**src/rtl/tile_board_writer.sv**
```systemverilog
// Staging buffer for the 4x4 tile board; commits only changed cells to the shadow RAM during vsync.
// Optional build macro TBW_RANGE_CHECK_EN rejects tile IDs above MAX_TILE and pulses cmd_err.
module tile_board_writer #(
    parameter int unsigned MAX_TILE = 12
) (
    input  logic       clk,
    input  logic       rst_n,
    input  logic       cmd_valid,
    output logic       cmd_ready,
    input  logic       cmd_op,
    input  logic [3:0] cmd_addr,
    input  logic [4:0] cmd_data,
    output logic       cmd_err,
    input  logic       vga_vs,
    output logic       shadow_ram_we,
    output logic [3:0] shadow_ram_waddr,
    output logic [4:0] shadow_ram_wdata,
    output logic       pending,
    output logic       frame_done
);

    localparam int unsigned CELLS = 16;
    localparam int unsigned AW    = 4;
    localparam int unsigned TW    = 5;

`ifdef TBW_RANGE_CHECK_EN
    localparam bit RANGE_CHECK = 1'b1;
`else
    localparam bit RANGE_CHECK = 1'b0;
`endif

    typedef enum logic [1:0] {
        IDLE   = 2'd0,
        COMMIT = 2'd1,
        DONE   = 2'd2
    } state_t;

    state_t            state;
    state_t            state_nxt;
    logic [TW-1:0]     stage [CELLS];
    logic [CELLS-1:0]  dirty;
    logic [CELLS-1:0]  dirty_acc;
    logic [AW-1:0]     idx;
    logic              vs_q;
    logic              vs_fall;
    logic              accept;
    logic              data_bad;
    logic              reject;
    logic              store;

    logic              we_nxt;
    logic [AW-1:0]     waddr_nxt;
    logic [TW-1:0]     wdata_nxt;
    logic              done_nxt;
    logic              err_nxt;

    assign cmd_ready = (state == IDLE);
    assign accept    = cmd_valid && cmd_ready;
    assign vs_fall   = vs_q && !vga_vs;
    assign data_bad  = cmd_data > TW'(MAX_TILE);
    assign reject    = RANGE_CHECK && data_bad;
    assign store     = accept && !reject;
    assign pending   = |dirty;

    // Dirty mask including a command accepted this cycle, so it joins a pass starting now.
    always_comb begin
        dirty_acc = dirty;
        if (store) begin
            if (cmd_op) begin
                dirty_acc = '1;
            end else begin
                dirty_acc[cmd_addr] = 1'b1;
            end
        end
    end

    // State register
    always_ff @(posedge clk or negedge rst_n) begin
        if (!rst_n) begin
            state <= IDLE;
        end else begin
            state <= state_nxt;
        end
    end

    // Next-state logic
    always_comb begin
        state_nxt = state;
        case (state)
            IDLE: begin
                if (vs_fall && (dirty_acc != '0)) begin
                    state_nxt = COMMIT;
                end
            end
            COMMIT: begin
                if (idx == AW'(CELLS - 1)) begin
                    state_nxt = DONE;
                end
            end
            DONE:    state_nxt = IDLE;
            default: state_nxt = IDLE;
        endcase
    end

    // Output logic: next values of the registered write port and pulses
    always_comb begin
        we_nxt    = 1'b0;
        waddr_nxt = shadow_ram_waddr;
        wdata_nxt = shadow_ram_wdata;
        done_nxt  = 1'b0;
        err_nxt   = accept && reject;
        case (state)
            COMMIT: begin
                we_nxt    = dirty[idx];
                waddr_nxt = idx;
                wdata_nxt = stage[idx];
            end
            DONE:    done_nxt = 1'b1;
            default: ;
        endcase
    end

    // Staging, dirty tracking, scan index and registered outputs
    always_ff @(posedge clk or negedge rst_n) begin
        if (!rst_n) begin
            stage            <= '{default: '0};
            dirty            <= '0;
            idx              <= '0;
            vs_q             <= 1'b1;
            shadow_ram_we    <= 1'b0;
            shadow_ram_waddr <= '0;
            shadow_ram_wdata <= '0;
            frame_done       <= 1'b0;
            cmd_err          <= 1'b0;
        end else begin
            vs_q             <= vga_vs;
            shadow_ram_we    <= we_nxt;
            shadow_ram_waddr <= waddr_nxt;
            shadow_ram_wdata <= wdata_nxt;
            frame_done       <= done_nxt;
            cmd_err          <= err_nxt;

            if (store) begin
                if (cmd_op) begin
                    stage <= '{default: cmd_data};
                end else begin
                    stage[cmd_addr] <= cmd_data;
                end
            end

            case (state)
                IDLE: begin
                    dirty <= dirty_acc;
                    idx   <= '0;
                end
                COMMIT: begin
                    dirty[idx] <= 1'b0;
                    idx        <= idx + 1'b1;
                end
                default: ;
            endcase
        end
    end

endmodule

```
**config.mk**
```make
export PLATFORM = ihp-sg13g2
export DESIGN_NAME = tile_board_writer
export DESIGN_NICKNAME = d
export VERILOG_FILES = /design/src/rtl/tile_board_writer.sv
export SDC_FILE = /design/constraint.sdc
export NUM_CORES = 1
export LEC_CHECK = 0
export ABC_CLOCK_PERIOD_IN_PS = 1000
export BUFFER_PORTS_ARGS = -buffer_cell sg13g2_buf_4
export CORE_MARGIN = 20
export CORE_UTILIZATION = 55
export CTS_CLUSTER_DIAMETER = 50
export CTS_CLUSTER_SIZE = 5
export DETAILED_ROUTE_END_ITERATION = 12
export PLACE_DENSITY_LB_ADDON = 0.08
export SKIP_LAST_GASP = 1
export SLEW_MARGIN = 20
export SYNTH_ARGS = -nofsm -noshare
export SYNTH_HDL_FRONTEND = slang
export SYNTH_SLANG_ARGS = --single-unit
```
**constraint.sdc**
```tcl
create_clock -name clk -period 1 [get_ports clk]
set_input_delay 0.25 -clock clk [delete_from_list [all_inputs] [get_ports clk]]
set_output_delay 0.25 -clock clk [all_outputs]
set_load 0.03 [all_outputs]
```
==> metrics.csv <==
metric,value,unit
final setup vio count,93,
Placer Congestion,0.4866,
slew at the pin with the worst max-slew slack,0.2291,ns
number of synthesized register bits,114,
Die Wd,177.5,um
Worst EP required,0.75,ns
Max-Cap Viols,0,
vias in the first global route,4163,
P&R area growth vs syn,23.65,%
max-fanout violation count,1,
initial antenna violation count,0,
largest cells by area after synthesis,"dfrbpq_1 (54%), mux2_1 (21%), mux4_1 (7.3%), a21oi_1 (2.5%), buf_8 (2.5%)",
Final Slew Violations,0,
Placed Instances,508,
"Avg Cell Area, Syn",24.40,um2
DR DRC count,0,
core region area,18160,um2
Register Area,5619,um2
distinct cell type count after synthesis,28,
"Worst Path Class, Setup",register to output port,
worst vdd ir,23.52,mV
"Seq/Total Area, Yosys",0.5373,
clk sinks,114,
arrival time worst endpoint,1.08,ns
clock skew,0.007667,ns
Antenna diodes,0,
commonest cells in the netlist,"mux2_1 (121), dfrbpq_1 (114), a21oi_1 (29)",
"Clk Latency, worst-skew pair",0.42,ns
Post-Layout Cell Count,591,
PwrDens,1548,nW/um2
Slew HR,0.9086,
"Remaining Overflow, GRT",0,
DP HPWL,13.79,mm
predominant post-synthesis flop cell,dfrbpq_1,
largest net degree at the start of global routing,17,
via count,3848,
area occupied by multi-input gates,4257,um2
CTS root buffer,buf_4,
initial DRC count,246,
Routed WL,19.19,mm
Initial DRT Pass Iterations,4,
share of the synthesized area in the top cell type,0.5373,
worst min-delay path class,primary input to register,
global-route wire length before repair,29.02,mm
Starting Density,0.5723,
RSZ-0062 raised after global routing,yes,
Site Rows,35,
CTS Buf Count,49,
yosys synthesis warning count,1,
"count leader, synth",mux2_1,
failing checks,"fanout limit, setup timing",
Mapped Area,10390,um2
share of layout cells above drive strength 1,0.3249,
overall routing resource usage,0.08256,
CP Launch Type,register,
routed len/inst,32.47,um
Leakage,0.4525,uW
CTS tree,built,
Die ar.,31500,um2
largest area contributor in the netlist,dfrbpq_1,
Period minus WS final,1.329,ns
num tapcells,0,
Clock transition at path regs,0.03,ns
crit share post-route,1.329,
Mapped Cells,426,
Max Root-Sink Buffers,3,
fin util,0.7077,
final hold viol count,0,
vias per cell,6.511,
antenna-violating nets left,0,
Syn Nets,440,
Port Buffers,26,
status,finished with violations,
Worst Setup End Kind,output port,
DIE HEIGHT,177.5,um
final net count,593,
slack of the critical path,-0.3285,ns
fmax,0.7527,GHz
fill cell count,745,
I/O Pins,28,
worst-path fanout max,4,
H-Tree Level Count,5,
-- through the flow --
| step | instance area [um2] | total power [uW] | hold WS (ns) | setup slack (ns) | TNS (ns) |
|---|---|---|---|---|---|
| finish | 12850 | 19900 | 0.04250 | -0.3285 | -6.668 |
| floorplan | 10620 | 13980 | 0.2838 | -0.1632 | -8.534 |
| global route | 12850 | 20660 | 0.02084 | -0.3961 | -11.29 |
| CTS | 12610 | 19620 | 0.02839 | -0.3471 | -6.482 |
| global placement | 11270 | 15180 | 0.3079 | -0.1968 | -12.05 |
| detailed placement | 11270 | 15240 | 0.3079 | -0.2174 | -13.58 |
-- registers in the layout (all words and copies together), names as in the netlist --
signal / flops
state: 2
stage: 80
dirty: 16
frame_done: 1
shadow_ram_waddr: 4
shadow_ram_we: 1
vs_q: 1
idx: 4
shadow_ram_wdata: 5
-- critical path: stages (launching register included) --
cell	delay [ns]
dfrbpq_1	0.22
nor4_2	0.13
nand4_1	0.17
buf_4	0.14
-- layout by cell type (no fill, tap or decap), types with 18 or more instances in the layout --
cell,netlist,routed
a21oi_1,29,18
buf_1,16,59
buf_2,13,26
buf_4,2,54
buf_8,11,52
dfrbpq_1,114,95
dfrbpq_2,0,19
inv_1,4,18
mux2_1,121,121
mux4_1,20,20
o21ai_1,19,19
-- what timing repair did --
| item | in CTS | in global routing |
|---|---|---|
| endpoints found under the setup margin | 94 | 117 |
| resized for setup | 35 | 41 |
| endpoints found under the hold margin | 1 | 0 |
| hold buffers | 1 | 0 |
| pin swaps | 8 | 11 |
| setup buffers | 16 | 6 |
-- metal layers --
metal	global-route usage	routed length, um
Metal4	0	369
Metal5	0	0
Metal3	0.1391	9060
Metal2	0.1976	9761
-- where the power goes --
part | total, uW | switching [uW] | internal, uW
Sequential | 9700 | 786 | 8910
Clock | 3830 | 1420 | 2410
Combinational | 6370 | 2270 | 4100
-- cell families after synthesis --
group           after synthesis  share of synthesized area
simple gates                 58                    0.05202
mux                         141                     0.2845
xor+xnor                      1                   0.001396
buf+inv                      49                    0.06546
other cells                   1                  0.0006982
compound gates               62                    0.05864
flops                       114                     0.5373
-- path summary, 6_finish.rpt --
| kind | start | to | slack [ns] | cells after the start |
|---|---|---|---|---|
| max | dirty[9]$_DFFE_PN0P_ | pending | -0.33 | 3 |
| min | cmd_data[0] | stage[70]$_DFFE_PN0P_ | 0.04 | 2 |
| max reg2reg | dirty[9]$_DFFE_PN0P_ | state[0]$_DFFE_PN0P_ | -0.27 | 11 |
| min reg2reg | dirty[5]$_DFFE_PN0P_ | dirty[5]$_DFFE_PN0P_ | 0.31 | 2 |
| max in group asynchronous | rst_n | idx[3]$_DFFE_PN0P_ | 0.59 | 3 |
| min in group asynchronous | rst_n | stage[14]$_DFFE_PN0P_ | 0.05 | 1 |
-- cell type report --
type,count,area share
Tie cell,1,0.0005647
Sequential cell,114,0.4372
Multi-Input combinational cell,262,0.3312
Inverter,4,0.001694
Timing Repair Buffer,147,0.1568
Clock buffer,49,0.06663
Clock inverter,14,0.005929
Note: power is estimated with default switching activity, not from simulation.
